===== src/rtl/vga_scan_ctrl.sv =====
// vga_scan_ctrl: scan-timing controller and update scheduler for the 640x480@60 VGA path.
// Runs on the master clock and issues a one-clock pixel enable every CE_DIV clocks; no derived
// clock is generated. Sequences the horizontal/vertical counters, the sync/blanking/frame-start
// strobes, and grants game-state update windows only inside vertical blanking.
//
// Ports:
//   clk_i          master clock (50 MHz)
//   rst_ni         asynchronous active-low reset
//   upd_req_i      level request from game logic for an update window
//   pix_ce_o       one-clock pixel enable, every CE_DIV clocks
//   hcount_o       pixel column, 0..H_TOTAL-1
//   vcount_o       line, 0..V_TOTAL-1
//   hsync_o        active-low horizontal sync
//   vsync_o        active-low vertical sync
//   video_on_o     high inside the active picture
//   frame_start_o  one-clock pulse when the counters land on (0,0)
//   upd_gnt_o      update grant, only inside lines V_ACTIVE..V_TOTAL-2
//   frame_count_o  frame counter
//
// Optional feature: define VGA_FRAME_CNT_EN to build the 8-bit frame counter; otherwise
// frame_count_o is tied to zero and no counter register exists.

module vga_scan_ctrl #(
  parameter int unsigned CE_DIV   = 2,
  parameter int unsigned H_ACTIVE = 640,
  parameter int unsigned H_FP     = 16,
  parameter int unsigned H_SYNC   = 96,
  parameter int unsigned H_BP     = 48,
  parameter int unsigned V_ACTIVE = 480,
  parameter int unsigned V_FP     = 10,
  parameter int unsigned V_SYNC   = 2,
  parameter int unsigned V_BP     = 33
) (
  input  logic       clk_i,
  input  logic       rst_ni,
  input  logic       upd_req_i,
  output logic       pix_ce_o,
  output logic [9:0] hcount_o,
  output logic [9:0] vcount_o,
  output logic       hsync_o,
  output logic       vsync_o,
  output logic       video_on_o,
  output logic       frame_start_o,
  output logic       upd_gnt_o,
  output logic [7:0] frame_count_o
);

  localparam int unsigned HTotal = H_ACTIVE + H_FP + H_SYNC + H_BP;
  localparam int unsigned VTotal = V_ACTIVE + V_FP + V_SYNC + V_BP;
  localparam int unsigned DivW   = (CE_DIV > 2) ? $clog2(CE_DIV) : 1;

  localparam logic [DivW-1:0] DivLast = DivW'(CE_DIV - 1);

  localparam logic [9:0] HFpStart   = 10'(H_ACTIVE);
  localparam logic [9:0] HSyncStart = 10'(H_ACTIVE + H_FP);
  localparam logic [9:0] HBpStart   = 10'(H_ACTIVE + H_FP + H_SYNC);
  localparam logic [9:0] HLast      = 10'(HTotal - 1);
  localparam logic [9:0] VFpStart   = 10'(V_ACTIVE);
  localparam logic [9:0] VSyncStart = 10'(V_ACTIVE + V_FP);
  localparam logic [9:0] VBpStart   = 10'(V_ACTIVE + V_FP + V_SYNC);
  localparam logic [9:0] VLast      = 10'(VTotal - 1);
  // Last line of the frame is a guard line: no grant may be live on it.
  localparam logic [9:0] VGuard     = VLast;
  localparam logic [9:0] VWinLo     = 10'(V_ACTIVE);
  localparam logic [9:0] VWinHi     = 10'(VTotal - 2);

  typedef enum logic [1:0] {HAct, HFp, HSync, HBp} h_state_e;
  typedef enum logic [1:0] {VAct, VFp, VSync, VBp} v_state_e;
  typedef enum logic [1:0] {SchIdle, SchGrant, SchWaitDrop} sch_state_e;

  logic [DivW-1:0] div_cnt_q, div_cnt_d;
  logic            pix_ce_q, pix_ce_d;
  logic [9:0]      hcount_q, hcount_d;
  logic [9:0]      vcount_q, vcount_d;
  h_state_e        h_state_q, h_state_d;
  v_state_e        v_state_q, v_state_d;
  sch_state_e      sch_q, sch_d;
  logic            hsync_q, hsync_d;
  logic            vsync_q, vsync_d;
  logic            video_on_q, video_on_d;
  logic            frame_start_q, frame_start_d;
  logic            upd_gnt_q, upd_gnt_d;

  logic h_wrap, v_wrap, in_win_q, in_win_d;

  // Pixel-enable divider and scan counters.
  always_comb begin
    div_cnt_d     = (div_cnt_q == DivLast) ? '0 : div_cnt_q + 1'b1;
    pix_ce_d      = (div_cnt_q == DivLast);
    h_wrap        = (hcount_q == HLast);
    v_wrap        = (vcount_q == VLast);
    hcount_d      = hcount_q;
    vcount_d      = vcount_q;
    h_state_d     = h_state_q;
    v_state_d     = v_state_q;
    frame_start_d = 1'b0;

    if (pix_ce_q) begin
      hcount_d = h_wrap ? 10'd0 : hcount_q + 10'd1;
      unique case (h_state_q)
        HAct:    if (hcount_d == HFpStart)   h_state_d = HFp;
        HFp:     if (hcount_d == HSyncStart) h_state_d = HSync;
        HSync:   if (hcount_d == HBpStart)   h_state_d = HBp;
        HBp:     if (h_wrap)                 h_state_d = HAct;
        default: h_state_d = HAct;
      endcase

      if (h_wrap) begin
        vcount_d      = v_wrap ? 10'd0 : vcount_q + 10'd1;
        frame_start_d = v_wrap;
        unique case (v_state_q)
          VAct:    if (vcount_d == VFpStart)   v_state_d = VFp;
          VFp:     if (vcount_d == VSyncStart) v_state_d = VSync;
          VSync:   if (vcount_d == VBpStart)   v_state_d = VBp;
          VBp:     if (v_wrap)                 v_state_d = VAct;
          default: v_state_d = VAct;
        endcase
      end
    end

    // Strobes derive from the next state so they move on the same edge as the counters.
    hsync_d    = (h_state_d != HSync);
    vsync_d    = (v_state_d != VSync);
    video_on_d = (h_state_d == HAct) && (v_state_d == VAct);
  end

  // Update scheduler.
  always_comb begin
    // Requiring the next line to be in the window too stops a grant landing on the guard line.
    in_win_q = (vcount_q >= VWinLo) && (vcount_q <= VWinHi);
    in_win_d = (vcount_d >= VWinLo) && (vcount_d <= VWinHi);
    sch_d    = sch_q;
    unique case (sch_q)
      SchIdle:     if (upd_req_i && in_win_q && in_win_d) sch_d = SchGrant;
      SchGrant: begin
        // A drop wins over a simultaneous revoke.
        if (!upd_req_i)                sch_d = SchIdle;
        else if (vcount_d == VGuard)   sch_d = SchWaitDrop;
      end
      SchWaitDrop: if (!upd_req_i) sch_d = SchIdle;
      default:     sch_d = SchIdle;
    endcase
    upd_gnt_d = (sch_d == SchGrant);
  end

  always_ff @(posedge clk_i or negedge rst_ni) begin
    if (!rst_ni) begin
      div_cnt_q     <= '0;
      pix_ce_q      <= 1'b0;
      hcount_q      <= 10'd0;
      vcount_q      <= 10'd0;
      h_state_q     <= HAct;
      v_state_q     <= VAct;
      sch_q         <= SchIdle;
      hsync_q       <= 1'b1;
      vsync_q       <= 1'b1;
      video_on_q    <= 1'b1;
      frame_start_q <= 1'b0;
      upd_gnt_q     <= 1'b0;
    end else begin
      div_cnt_q     <= div_cnt_d;
      pix_ce_q      <= pix_ce_d;
      hcount_q      <= hcount_d;
      vcount_q      <= vcount_d;
      h_state_q     <= h_state_d;
      v_state_q     <= v_state_d;
      sch_q         <= sch_d;
      hsync_q       <= hsync_d;
      vsync_q       <= vsync_d;
      video_on_q    <= video_on_d;
      frame_start_q <= frame_start_d;
      upd_gnt_q     <= upd_gnt_d;
    end
  end

`ifdef VGA_FRAME_CNT_EN
  logic [7:0] frame_count_q;

  always_ff @(posedge clk_i or negedge rst_ni) begin
    if (!rst_ni) begin
      frame_count_q <= 8'd0;
    end else if (frame_start_d) begin
      frame_count_q <= frame_count_q + 8'd1;
    end
  end

  assign frame_count_o = frame_count_q;
`else
  assign frame_count_o = 8'd0;
`endif

  assign pix_ce_o      = pix_ce_q;
  assign hcount_o      = hcount_q;
  assign vcount_o      = vcount_q;
  assign hsync_o       = hsync_q;
  assign vsync_o       = vsync_q;
  assign video_on_o    = video_on_q;
  assign frame_start_o = frame_start_q;
  assign upd_gnt_o     = upd_gnt_q;

endmodule


===== config.mk =====
export PLATFORM = asap7
export DESIGN_NAME = vga_scan_ctrl
export DESIGN_NICKNAME = d
export VERILOG_FILES = /design/src/rtl/vga_scan_ctrl.sv
export SDC_FILE = /design/constraint.sdc
export NUM_CORES = 1
export LEC_CHECK = 0
export BUFFER_PORTS_ARGS = -buffer_cell BUFx2_ASAP7_75t_R
export CORE_MARGIN = 1.2
export CORE_UTILIZATION = 45
export CORNER = BC
export DETAILED_ROUTE_END_ITERATION = 12
export GPL_ROUTABILITY_DRIVEN = 1
export PLACE_DENSITY = 0.75
export SKIP_CTS_REPAIR_TIMING = 1
export SLEW_MARGIN = 20
export SYNTH_ARGS = -nofsm -noshare
export SYNTH_HDL_FRONTEND = slang
export SYNTH_SLANG_ARGS = --single-unit

===== constraint.sdc =====
# times in ps, capacitances in fF
create_clock -name clk_i -period 440 [get_ports clk_i]
set_input_delay 44 -clock clk_i [delete_from_list [all_inputs] [get_ports clk_i]]
set_output_delay 44 -clock clk_i [all_outputs]
set_load 2 [all_outputs]

**Word-level counts from Yosys, hierarchy flattened**

Index checks and enable logic that the tools add are counted.

- Equal/unequal tests: 20
- Divide/modulo/power cells: 0
- Reduce and logical (&&, ||, !) cells: 10
- Multipliers: 0
- Magnitude comparators: 4
- Multiplexer cells: 25
- Bitwise logic cells: 0
- $add $sub $neg: 3
- Shift-type cells: 0

Operators by type and width:

| kind | number |
|---|---|
| equality test 10 bit (second input constant) | 6 |
| two-way mux 10 bit | 4 |
| equality test 10 x 9 -> 1 bit (second input constant) | 3 |
| two-way mux 2 bit | 15 |
| adder 10 x 1 -> 10 bit (second input constant) | 2 |
| greater-or-equal comparator 10 x 9 -> 1 bit (second input constant) | 2 |
| <= comparator 10 bit (second input constant) | 2 |
| one-hot mux 2 bit (4 select lines) | 2 |
| equality test 2 bit (second input constant) | 5 |
| zero test 2 bit | 5 |
| equality test 2 x 1 -> 1 bit (second input constant) | 4 |
| one-hot mux 2 bit (3 select lines) | 1 |
| logical AND 1 bit | 5 |
| != test 2 bit (second input constant) | 2 |
| two-way mux 1 bit | 3 |
| adder 1 bit (second input constant) | 1 |

- Bits in writable memories: 0
- Memory bits (read-only): 0
- Latch bits: 0
- Register bits: 33
- Input port bits: 3
- Memories kept: 0

**Longest topological paths before layout**

Gate-level depths: netlist (run 1).

- Depth in word-level cells: 10
- Depth in mapped cells: 8

**Worst setup path after synthesis (run 1)**

No wires, ideal clock.

- Path kind: register to register
- Start: register hcount_q[0] (netlist: hcount_o[0])
- End: register video_on_q (netlist: video_on_o)
- Required time: 425.2 ps
- Arrival time: 227.9 ps
- Stages on the path, launching flop included: 9
- Setup slack: 197.3 ps
- Path through: DFFASRHQNx1 -> BUFx6f -> OR5x1 -> OR5x1 -> OR3x1 -> AO32x1 -> BUFx6f -> AOI221x1 -> AND3x2

- Longest elaborated chain between the ends: 8
- Elaborated cells between the ends (all ways): 17

Ends and longest elaborated chain:

| what | line | RTL |
|---|---|---|
| start: declaration | 73 | `logic [9:0] hcount_q, hcount_d;` |
| start signal: assignment | 163 | `hcount_q <= hcount_d;` |
| adder 10 x 1 -> 10 bit / equality test 10 bit (equally long branches) | 99, 90 |  |
| two-way mux 10 bit | 99 | `hcount_d = h_wrap ? 10'd0 : hcount_q + 10'd1;` |
| equality test 10 bit (on tied branches) | 103, 101, 102 |  |
| two-way mux 2 bit (on tied branches) | 103, 101, 102 |  |
| one-hot mux 2 bit (4 select lines) * | 100 | `unique case (h_state_q)` |
| two-way mux 2 bit * | 98 | `if (pix_ce_q) begin` |
| net h_state_d[1] | 75 | `h_state_e h_state_q, h_state_d;` |
| zero test 2 bit * | 124 | `video_on_d = (h_state_d == HAct) && (v_state_d == VAct);` |
| logical AND 1 bit * | 124 |  |
| net video_on_d | 80 | `logic video_on_q, video_on_d;` |
| end signal: assignment | 170 | `video_on_q <= video_on_d;` |
| end: declaration | 80 |  |

The timed path passes the listed nets; every way through them passes the cells marked *.
A chain may end at the register's enable or synchronous reset.

**Worst setup path in the final report (run 1)**

- Start: register pix_ce_q (netlist: pix_ce_o)
- End: register sch_q[0]

- Longest elaborated chain between the ends: 6
- Elaborated cells between the ends (all ways): 10

Ends and longest elaborated chain:

| what | line | RTL |
|---|---|---|
| start: declaration | 72 | `logic pix_ce_q, pix_ce_d;` |
| start signal: assignment | 162 | `pix_ce_q <= pix_ce_d;` |
| two-way mux 10 bit * | 98 |  |
| greater-or-equal comparator 10 x 9 -> 1 bit / <= comparator 10 bit (equally long branches) | 131 | `in_win_d = (vcount_d >= VWinLo) && (vcount_d <= VWinHi);` |
| logical AND 1 bit | 131 |  |
| logical AND 1 bit | 134 | `SchIdle: if (upd_req_i && in_win_q && in_win_d) sch_d = SchGrant;` |
| two-way mux 2 bit | 134 |  |
| one-hot mux 2 bit (3 select lines) * | 133 | `unique case (sch_q)` |
| net sch_d[0] | 77 | `sch_state_e sch_q, sch_d;` |
| end signal: assignment | 154 | `sch_q <= SchIdle;` |
| end signal: assignment | 167 | `sch_q <= sch_d;` |
| end: declaration | 77 |  |

Marked as above.

==> summary.md, run 1 <==
| Metric | Value |
|---|---|
| Status | `completed` |
| Max H-tree Level | `2` |
| Top cell type's share of synthesized area | `about two fifths` |
| WL M2 | `between 200 and 250 um` |
| GR Util All Layers | `a little over 6%` |
| CTS sink cnt | `32` |
| Drt first pass iters | `4` |
| CP Max Fanout | `11` |
| M3 WL post-DR | `277 um` |
| HP Start | `upd_req_i` |
| GRT Max-Usage Layer | `M2` |
| Vias per std cell | `around 6.5` |
| Sequential standard cell area | `~12 um2` |
| M4 Usage GRT | `under 10%` |
| Switching power | `47.6 uW` |
| Req. time, crit path | `476 ps` |
| Internal power | `99.1 uW` |
| Clock network fraction of total power | `between 50 and 60%` |
| Post-DP HPWL | `442 um` |
| Final Slew Violations | `0` |
| M2 Track Usage GR | `approximately 14%` |
| Top post-synthesis cells by area | `DFFASRHQNx1, XNOR2x2, INVx1` |
| Worst skew pair latency | `slightly below 40 ps` |
| Final hold slack | `~18 ps` |
| DP Cell Count | `between 300 and 400` |
| Total global routing overflow | `0` |
| GPL Wtd Cong | `approximately 0.55` |
| Distinct cell type count after synthesis | `37` |
| CP Capture Type | `flop` |
| Max Root-Sink Buffers | `2` |
| Synth Warn # | `1` |
| Core Region | `about 68 um2` |
| R2r endpoint | `sch_q[0]` |
| Leakage | `around 19 nW` |
| Slew @ Worst Pin | `approximately 110 ps` |
| Vias post-DR | `~2300` |
| Share of layout cells above drive strength 1 | `between 30% and 40%` |
| Most frequent cells in the layout | `INVx1, BUFx2, DFFASRHQNx1, TIEHIx1, OR3x1` |
| Slew margin rel. | `between 60% and 70%` |
| CP Launch Type | `flop` |
| R2R depth | `6` |
| Setup slack, reg-to-reg | `around 170 ps` |
| ANT cells | `0` |
| M4 routed WL | `58 um` |
| Nets | `290` |
| Largest net degree at the start of global routing | `33` |
| Switching share of total power | `between 30% and 40%` |
| Reg power frac | `between 40% and 50%` |
| Post-Layout Cell Count | `between 300 and 400` |
| Number of I/O pins | `37` |
| Worst clock skew | `4.24 ps` |
| Hold Fails Final Rpt | `0` |
| Remaining antenna violation count | `0` |
| Vias in the first global route | `2014` |
| Aggregate routed wire length | `roughly 580 um` |
| Register area share after synthesis | `about two fifths` |
| Setup violators final | `0` |
| M3 Use GR | `around an eighth` |
| Setup TNS | `0 ps` |
| Pwr dens | `between 4000 and 5000 nW/um2` |
| Initial Util | `about 47%` |
| Total CTS buffers | `5` |
| Die height | `approximately 11 um` |
| Die area | `approximately 120 um2` |
| WP data arrival | `roughly 300 ps` |
| Core Rows | `30` |
| Class of the worst hold path | `input pin to flop` |
| Logic pwr share | `4.4%` |
| CTS tree | `built` |
| Syn avg cell area | `between 0.1 and 0.15 um2` |
| Fin crit period | `approximately 270 ps` |
| Post-synthesis cell count | `234` |
| Yosys reg bits | `32` |
| CTS Root Buffer Type | `BUFx2` |
| WS Path Type | `flop to flop` |
| First-pass GRT wire length | `just over 900 um` |
| Largest area contributor in the netlist | `DFFASRHQNx1` |
| DR WL/cell | `between 1.5 and 2 um` |
| Reg clk slew, reported paths | `between 20 and 30 ps` |
| Post-route setup slack | `between 150 and 200 ps` |
| Die span in x | `10.8 um` |
| Commonest non-fill, non-tap cell in the layout | `INVx1` |
| Violation count after the first detailed-route iteration | `80` |
| Multi-input logic area | `between 15 and 20 um2` |
| RSZ-0062 raised after global routing | `false` |
| Layout area overhead | `14.4%` |
| VDD IR-drop max | `about 1500 uV` |
| WHS Endpoint | `sch_q[1]` |
| Drc violations | `0` |
| Max Cap Viol | `0` |
| R2r startpoint | `pix_ce_o` |
| Port-buffer cells | `28` |
| FMAX | `around 3800 MHz` |
| DP Worst Slack | `between 150 and 200 ps` |
| Hold Path Depth | `2` |
| Fillers | `between 300 and 400` |
| Final Cycle Share | `60.4%` |
| Post-Syn Area | `approximately 32 um2` |
power by group through the flow:
stage / Clock [mW] / Sequential (mW) / Combinational [mW]
finish: 0.0749 / 0.0653 / 0.00647
global route: 0.0797 / 0.0653 / 0.00708
CTS: 0.0763 / 0.0653 / 0.00637
detailed placement: 0 / 0.0675 / 0.00637
global placement: 0 / 0.0675 / 0.00633
floorplan: 0 / 0.0675 / 0.00524
layout make-up:
class / instances / share of cell area (%)
Multi-Input combinational cell: 146 / 45.4
Sequential cell: 32 / 33.3
Timing Repair Buffer: 28 / 5.60
Tap cell: 60 / 4.80
Tie cell: 40 / 4.80
Inverter: 34 / 4.08
Clock buffer: 6 / 1.64
Clock inverter: 2 / 0.440
through the flow:
step           instance area (um2)  power, mW  util, %
6_report                      36.5      0.147     53.8
3_5_place_dp                  35.7     0.0739     52.7
2_1_floorplan                 33.5     0.0727        -
3_3_place_gp                  35.7     0.0738     52.7
5_1_grt                       36.5      0.152     53.8
4_1_cts                       36.5      0.148     53.8
synthesized netlist by cell type (all sizes together):
library cell  count
AND2             11
AND3             11
AND4              6
AND5              4
AO21              6
AO211             1
AO22              1
AO221             3
AO31              4
AO32              2
AOI21             6
AOI22             1
AOI221            1
BUF              20
DFFASRHQN        32
INV              34
NAND2            11
NAND3             1
NOR2              7
NOR3              3
OA21              6
OA211             3
OA31              2
OAI21             4
OAI22             1
OR2               8
OR3              16
OR4               9
OR5               4
TIEHI             1
TIELO             1
XNOR2            13
XOR2              1
worst max-delay path, cell delays in order, from the launching register on:
cell and delay, ps:
DFFASRHQNx1 70, INVx1 26, AND4x1 55, NAND2x1 22, OR5x1 39, OA211x2 28
OR3x1 19
cell families (layout without fill, tap and decap cells):
group	count (synthesis)	in the layout	synth area share, %
AOI/OAI and AO/OA	41	41	17.5
DFF	32	32	38.1
and+or+nand+nor	91	91	27.4
other	2	40	0.274
buffers and inverters	54	70	9.74
xor gates and xnor gates	14	14	7.04
routing by layer:
metal / vias to the layer above / share of wire (%)
M7: - / 0
M6: 0 / 0
M5: 0 / 4.7
M4: 28 / 10
M3: 151 / 48
M2: 1229 / 37
M1: 862 / -
sequential cells by signal (all words and copies together) (netlist names):
| signal | count |
|---|---|
| h_state_q | 2 |
| vsync_o | 1 |
| hcount_o | 10 |
| frame_start_o | 1 |
| vcount_o | 10 |
| sch_q | 2 |
| div_cnt_q | 1 |
| video_on_o | 1 |
| v_state_q | 2 |
| hsync_o | 1 |
| pix_ce_o | 1 |
worst max-delay path by stage:
stage	startpoint	to	slack (ps)	depth (start not counted)
floorplan	hcount_o[0]	video_on_o	197	8
global placement	pix_ce_o	sch_q[0]	187	6
detailed placement	pix_ce_o	sch_q[0]	178	6
CTS	pix_ce_o	sch_q[0]	175	6
global route	pix_ce_o	sch_q[0]	167	6
finish	pix_ce_o	sch_q[0]	174	6
(Power assumes the default switching activity.)
==> run 2, diff against run 1 <==
Settings changed: PLACE_DENSITY 0.75 to 0.77.
Clock period 440 ps to 240 ps, I/O delays scaled along.
==> run 2 against run 1 <==
Compared with the run above:
- clock power up 83%
- via count is 4.5% higher
- die area stayed put
- setup slack lost 170 ps
- register-to-register slack worse by 170 ps
- non-clock buffer count up 23
- clock skew down 0.15 ps
- global-route usage up 0.55 points
- hold slack worse by 18 ps
- final cell count grew 6.6%
- highest routed layer unchanged
==> summary.md, run 2 (synthesized netlist as in run 1, its figures left out) <==
| Metric | Value |
|---|---|
| GPL Wtd Cong | `0.574 (+3.9%)` |
| Drt first pass iters | `3 (-1)` |
| Hold Fails Final Rpt | `0 (unchanged)` |
| Violation count after the first detailed-route iteration | `58 (-28%)` |
| Drc violations | `0 (unchanged)` |
| Reg clk slew, reported paths | `25 ps (about the same)` |
| GRT Max-Usage Layer | `M2` |
| Slew @ Worst Pin | `105 ps (-1.11 ps)` |
| CP Capture Type | `flop` |
| Class of the worst hold path | `input pin to asynchronous set/reset pin` |
| M3 Use GR | `14.0% (+1.9 points)` |
| Nets | `313 (+7.9%)` |
| Largest net degree at the start of global routing | `33 (unchanged)` |
| Core Rows | `30 (unchanged)` |
| Switching power | `80.4 uW (+69%)` |
| CTS Root Buffer Type | `BUFx2` |
| Aggregate routed wire length | `610 um (+6.1%)` |
| Pwr dens | `6980 nW/um2 (+74%)` |
| Worst skew pair latency | `38 ps (about the same)` |
| First-pass GRT wire length | `1010 um (+8.3%)` |
| RSZ-0062 raised after global routing | `false` |
| Fin crit period | `234 ps (-31.5 ps)` |
| Switching share of total power | `29.9% (-2.5 points)` |
| Most frequent cells in the layout | `INVx1, BUFx2, DFFASRHQNx1, TIEHIx1, BUFx3` |
| Internal power | `188 uW (+90%)` |
| Reg power frac | `44.5% (about the same)` |
| Leakage | `21.9 nW (+17%)` |
| Vias in the first global route | `2212 (+9.8%)` |
| Max H-tree Level | `2 (unchanged)` |
| Layout area overhead | `20.8%` |
| VDD IR-drop max | `2310 uV (+51%)` |
| M2 Track Usage GR | `14.6% (+0.67 points)` |
| Total power | `269 uW (+83%)` |
| Worst clock skew | `4.09 ps (-0.148 ps)` |
| Status | `completed` |
| Placed inst area | `37.4 um2 (+4.7%)` |
| R2R depth | `8 (+2)` |
| Req. time, crit path | `273 ps (-202 ps)` |
| Die span in x | `10.8 um (unchanged)` |
| R2r startpoint | `hcount_o[0]` |
| Remaining antenna violation count | `0 (unchanged)` |
| Port-buffer cells | `28 (unchanged)` |
| CTS tree | `built` |
| WP data arrival | `268 ps (-34 ps)` |
| Max Cap Viol | `0 (unchanged)` |
| Critical Path Sink | `sch_q[0]` |
| Die height | `10.8 um (unchanged)` |
| Initial Util | `47.0% (unchanged)` |
| GR Util All Layers | `6.76% (+0.55 points)` |
| ANT cells | `0 (unchanged)` |
| Core Region | `67.8 um2 (unchanged)` |
| Total CTS buffers | `5 (unchanged)` |
| Logic pwr share | `4.6% (+0.2 points)` |
| DR WL/cell | `1.64 um (-0.49%)` |
| CP Max Fanout | `4 (-7)` |
| Final Slew Violations | `0 (unchanged)` |
| Max Root-Sink Buffers | `2 (unchanged)` |
| Number of I/O pins | `37 (unchanged)` |
| M4 Usage GRT | `1.95% (-0.071 points)` |
| Worst Setup SP | `hcount_o[0]` |
| Die area | `117 um2 (unchanged)` |
| Setup violators final | `0 (unchanged)` |
| Clock network fraction of total power | `50.9% (-0.2 points)` |
| Setup slack, reg-to-reg | `6 ps (-169 ps)` |
| Share of layout cells above drive strength 1 | `35.7% (+5.1 points)` |
| Post-DP HPWL | `480 um (+8.5%)` |
| Final Cell Area | `38.5 um2 (+5.6%)` |
| CTS sink cnt | `32 (unchanged)` |
| Vias post-DR | `2373 (+4.5%)` |
| Total global routing overflow | `0 (unchanged)` |
| Final Cycle Share | `97.6% (+37 points)` |
| Slew margin rel. | `67.1% (+0.35 points)` |
| R2r endpoint | `sch_q[0]` |
| Vias per std cell | `6.40 (-1.9%)` |
| CP Launch Type | `flop` |
| FMAX | `4270 MHz (+13%)` |
| WS Path Type | `flop to flop` |
==> run 2: cell count changes in the layout (fill, tap and decap cells not counted), sizes merged <==
cell and change:
BUF +24, INV -1
==> run 2: metal layers <==
metal  up-vias  routed length [um]  part of all wire (%)
M1         908                   -                     -
M6           0                   0                     0
M3         118                 310                    51
M2        1316                 224                    37
M5           0                  27                   4.4
M7           -                   0                     0
M4          31                  47                   7.7
==> run 2: how the worst min path moves through the flow <==
stage	end	slack, ps
floorplan	hsync_o	-2
global placement	div_cnt_q	30
detailed placement	div_cnt_q	30
CTS	sch_q[1]	-2
global route	hcount_o[7]	2
finish	hcount_o[7]	0.5
==> run 2: power by group through the flow <==
| stage | Clock, mW | Combinational [mW] | Sequential, mW |
|---|---|---|---|
| final | 0.137 | 0.0122 | 0.120 |
| after CTS | 0.140 | 0.0116 | 0.120 |
| after detailed placement | 0 | 0.0117 | 0.124 |
| after floorplan | 0 | 0.00959 | 0.124 |
| after global routing | 0.148 | 0.0135 | 0.120 |
| after global placement | 0 | 0.0116 | 0.124 |
==> run 2: critical path, stage by stage, from the launching register on <==
cell         delay (ps)
DFFASRHQNx1          45
BUFx3                18
OR4x1                32
OR3x1                28
BUFx3                19
OR4x1                26
AO21x1               22
OA31x2               19
OR3x1                20
==> run 2: final cells by class <==
class | instances | area (um2)
multi-input cells | 146 | 16.5
flip-flops and latches | 32 | 12.1
inverters | 34 | 1.49
clock buffers | 7 | 0.714
clock inverters | 1 | 0.0729
fillers | 383 | 29.3
repair buffers | 51 | 4.04
well taps | 60 | 1.75
tie cells | 40 | 1.75
==> run 2: metrics by stage <==
| step | hold slack (ps) | TNS (ps) | utilization (%) | instances | worst slack [ps] |
|---|---|---|---|---|---|
| after floorplan | -1.79 | -1.36 | - | 272 | -1.36 |
| after global placement | 29.9 | 0 | 55.1 | 359 | 11.1 |
| after detailed placement | 30.2 | 0 | 55.1 | 359 | 5.44 |
| after CTS | -2.25 | 0 | 56.3 | 367 | 2.94 |
| after global routing | 2.12 | 0 | 56.8 | 371 | 0.140 |
| final | 0.478 | 0 | 56.8 | 371 | 5.74 |
==> run 3, diff against run 2 <==
Settings changed: PLACE_DENSITY 0.77 to 0.75.
Clock period 240 ps to 249 ps, I/O delays scaled along.
==> run 3 against run 2 <==
Compared with the run above:
- hold slack improved by 2.0 ps
- non-clock buffer count fell by 4
- total power fell by 3.4%
- global-route usage fell by 0.35 points
- combinational power fell by 3%
- clock power fell by 4%
- cell area fell by 0.91%
- largest power group unchanged
- highest routed layer unchanged
==> summary.md, run 3 (synthesized netlist as in run 1, its figures left out) <==
| Metric | Value |
|---|---|
| Status | `completed` |
| Share of layout cells above drive strength 1 | `34.9% (-0.84 points)` |
| Final Cycle Share | `95.3% (-2.3 points)` |
| Initial Util | `47.0% (unchanged)` |
| Crit-path slowest cell | `DFFASRHQNx1` |
| GR Util All Layers | `6.42% (-0.35 points)` |
| Core Rows | `30 (unchanged)` |
| FMAX | `4210 MHz (-1.3%)` |
| CP delay by family, top | `simple AND/OR/NAND/NOR gates` |
| CP Capture Type | `flop` |
| Final Slew Violations | `0 (unchanged)` |
| ANT cells | `0 (unchanged)` |
| Drc violations | `0 (unchanged)` |
| Layout area overhead | `19.7%` |
| Total CTS buffers | `5 (unchanged)` |
| Largest net degree at the start of global routing | `33 (unchanged)` |
| RSZ-0062 raised after global routing | `false` |
| Most frequent cell on the critical path | `OR5x1` |
| Max Root-Sink Buffers | `2 (unchanged)` |
| VDD IR-drop max | `2200 uV (-4.7%)` |
| Vias in the first global route | `2167 (-2.0%)` |
| Post-Layout Cell Count | `367 (-1.1%)` |
| CP Max Fanout | `6 (+2)` |
| GPL Wtd Cong | `0.549 (-4.3%)` |
| Slew @ Worst Pin | `106 ps (+0.267 ps)` |
| Aggregate routed wire length | `587 um (-3.8%)` |
| DP Worst Slack | `15.8 ps (+10.3 ps)` |
| Max incr delay on CP | `51 ps (+6 ps)` |
| Most frequent cells in the layout | `INVx1, BUFx2, DFFASRHQNx1, TIEHIx1, BUFx3` |
| Post-DP HPWL | `470 um (-2.2%)` |
| Drt first pass iters | `4 (+1)` |
| DP Cell Count | `358 (-0.28%)` |
| CTS sink cnt | `32 (unchanged)` |
| Reg clk slew, reported paths | `22 ps (-3 ps)` |
| Max H-tree Level | `2 (unchanged)` |
| Pwr dens | `6810 nW/um2 (-2.5%)` |
| Die height | `10.8 um (unchanged)` |
| Final Cell Area | `38.1 um2 (-0.91%)` |
| Worst skew pair latency | `38 ps (about the same)` |
| Nets | `309 (-1.3%)` |
| DR WL/cell | `1.60 um (-2.7%)` |
| Die area | `117 um2 (unchanged)` |
| Violation count after the first detailed-route iteration | `34 (-41%)` |
| Class of the worst hold path | `input pin to asynchronous set/reset pin` |
| Fin crit period | `237 ps (+2.99 ps)` |
| Vias post-DR | `2304 (-2.9%)` |
| WS Path Type | `flop to flop` |
| Setup TNS | `0 ps (unchanged)` |
| CTS tree | `built` |
| Fillers | `408 (+6.5%)` |
| Worst clock skew | `3.32 ps (-0.771 ps)` |
| WP data arrival | `263 ps (-4 ps)` |
| Vias per std cell | `6.28 (-1.8%)` |
| Leakage | `21.3 nW (-2.9%)` |
| Die span in x | `10.8 um (unchanged)` |
| Post-route setup slack | `11.7 ps (+6.01 ps)` |
| Placed inst area | `37.3 um2 (-0.23%)` |
| Final hold slack | `2.48 ps (+2.00 ps)` |
| Slew margin rel. | `67.0% (-0.083 points)` |
| Total global routing overflow | `0 (unchanged)` |
| First-pass GRT wire length | `961 um (-4.8%)` |
| Hold Fails Final Rpt | `0 (unchanged)` |
| Setup violators final | `0 (unchanged)` |
| Buf+Inv Stages, Crit Path | `0 (-2)` |
| CTS Root Buffer Type | `BUFx2` |
| Port-buffer cells | `28 (unchanged)` |
| Core Region | `67.8 um2 (unchanged)` |
| Remaining antenna violation count | `0 (unchanged)` |
| CP Launch Type | `flop` |
| Max Cap Viol | `0 (unchanged)` |
| Req. time, crit path | `275 ps (+2 ps)` |
| Number of I/O pins | `37 (unchanged)` |
| Critical Path, Cell by Cell | `OR5x1 -> OR5x1 -> OR3x1 -> AO32x1 -> AOI221x1 -> AND3x2` |
run 3: cell types whose count changed in the layout (fill, tap and decap cells not counted), sizes merged:
cell / previous run / this run
BUF: 58 / 54
run 3: path summary, 6_finish.rpt:
| path | startpoint | endpoint | slack (ps) | depth (start not counted) |
|---|---|---|---|---|
| max | hcount_o[0] | video_on_o | 12 | 6 |
| min | rst_ni | sch_q[1] | 2 | 1 |
| max reg2reg | hcount_o[0] | video_on_o | 12 | 6 |
| min reg2reg | div_cnt_q | div_cnt_q | 31 | 0 |
| max in group asynchronous | rst_ni | vsync_o | 201 | 1 |
| min in group clk_i | upd_req_i | sch_q[1] | 12 | 3 |
run 3: routing by layer:
layer / wire, um / GRT usage [%] / part of all wire, % / vias to the layer above
M1: - / - / - / 900
M2: 216 / 14.1 / 37 / 1251
M3: 283 / 12.8 / 48 / 123
M4: 57 / 1.91 / 9.7 / 30
M5: 29 / 2.39 / 4.9 / 0
M6: 0 / 0 / 0 / 0
M7: 0 / 0 / 0 / -
run 3: power breakdown:
part / internal (mW) / total, mW / switching (mW)
clock: 0.0651 / 0.132 / 0.0674
combinational: 0.00103 / 0.0118 / 0.0107
sequential: 0.115 / 0.115 / 0
run 3: area by class of cell:
type / instances / area, um2 / share of cell area, %
Multi-Input combinational cell: 146 / 16.5 / 43.4
Sequential cell: 32 / 12.1 / 31.8
Timing Repair Buffer: 47 / 3.69 / 9.67
Tap cell: 60 / 1.75 / 4.59
Tie cell: 40 / 1.75 / 4.59
Inverter: 34 / 1.49 / 3.90
Clock buffer: 7 / 0.714 / 1.87
Clock inverter: 1 / 0.0729 / 0.191
run 3: worst reg2reg max path: stages, from the launching register on:
cell and delay (ps):
DFFASRHQNx1 51, OR5x1 47, OR5x1 44, OR3x1 22
AO32x1 28, AOI221x1 13, AND3x2 21
run 3: stage by stage:
step | util (%) | power [mW]
2_1_floorplan | - | 0.129
3_3_place_gp | 55.0 | 0.130
3_5_place_dp | 55.0 | 0.131
4_1_cts | 56.2 | 0.263
5_1_grt | 56.3 | 0.270
6_report | 56.3 | 0.260
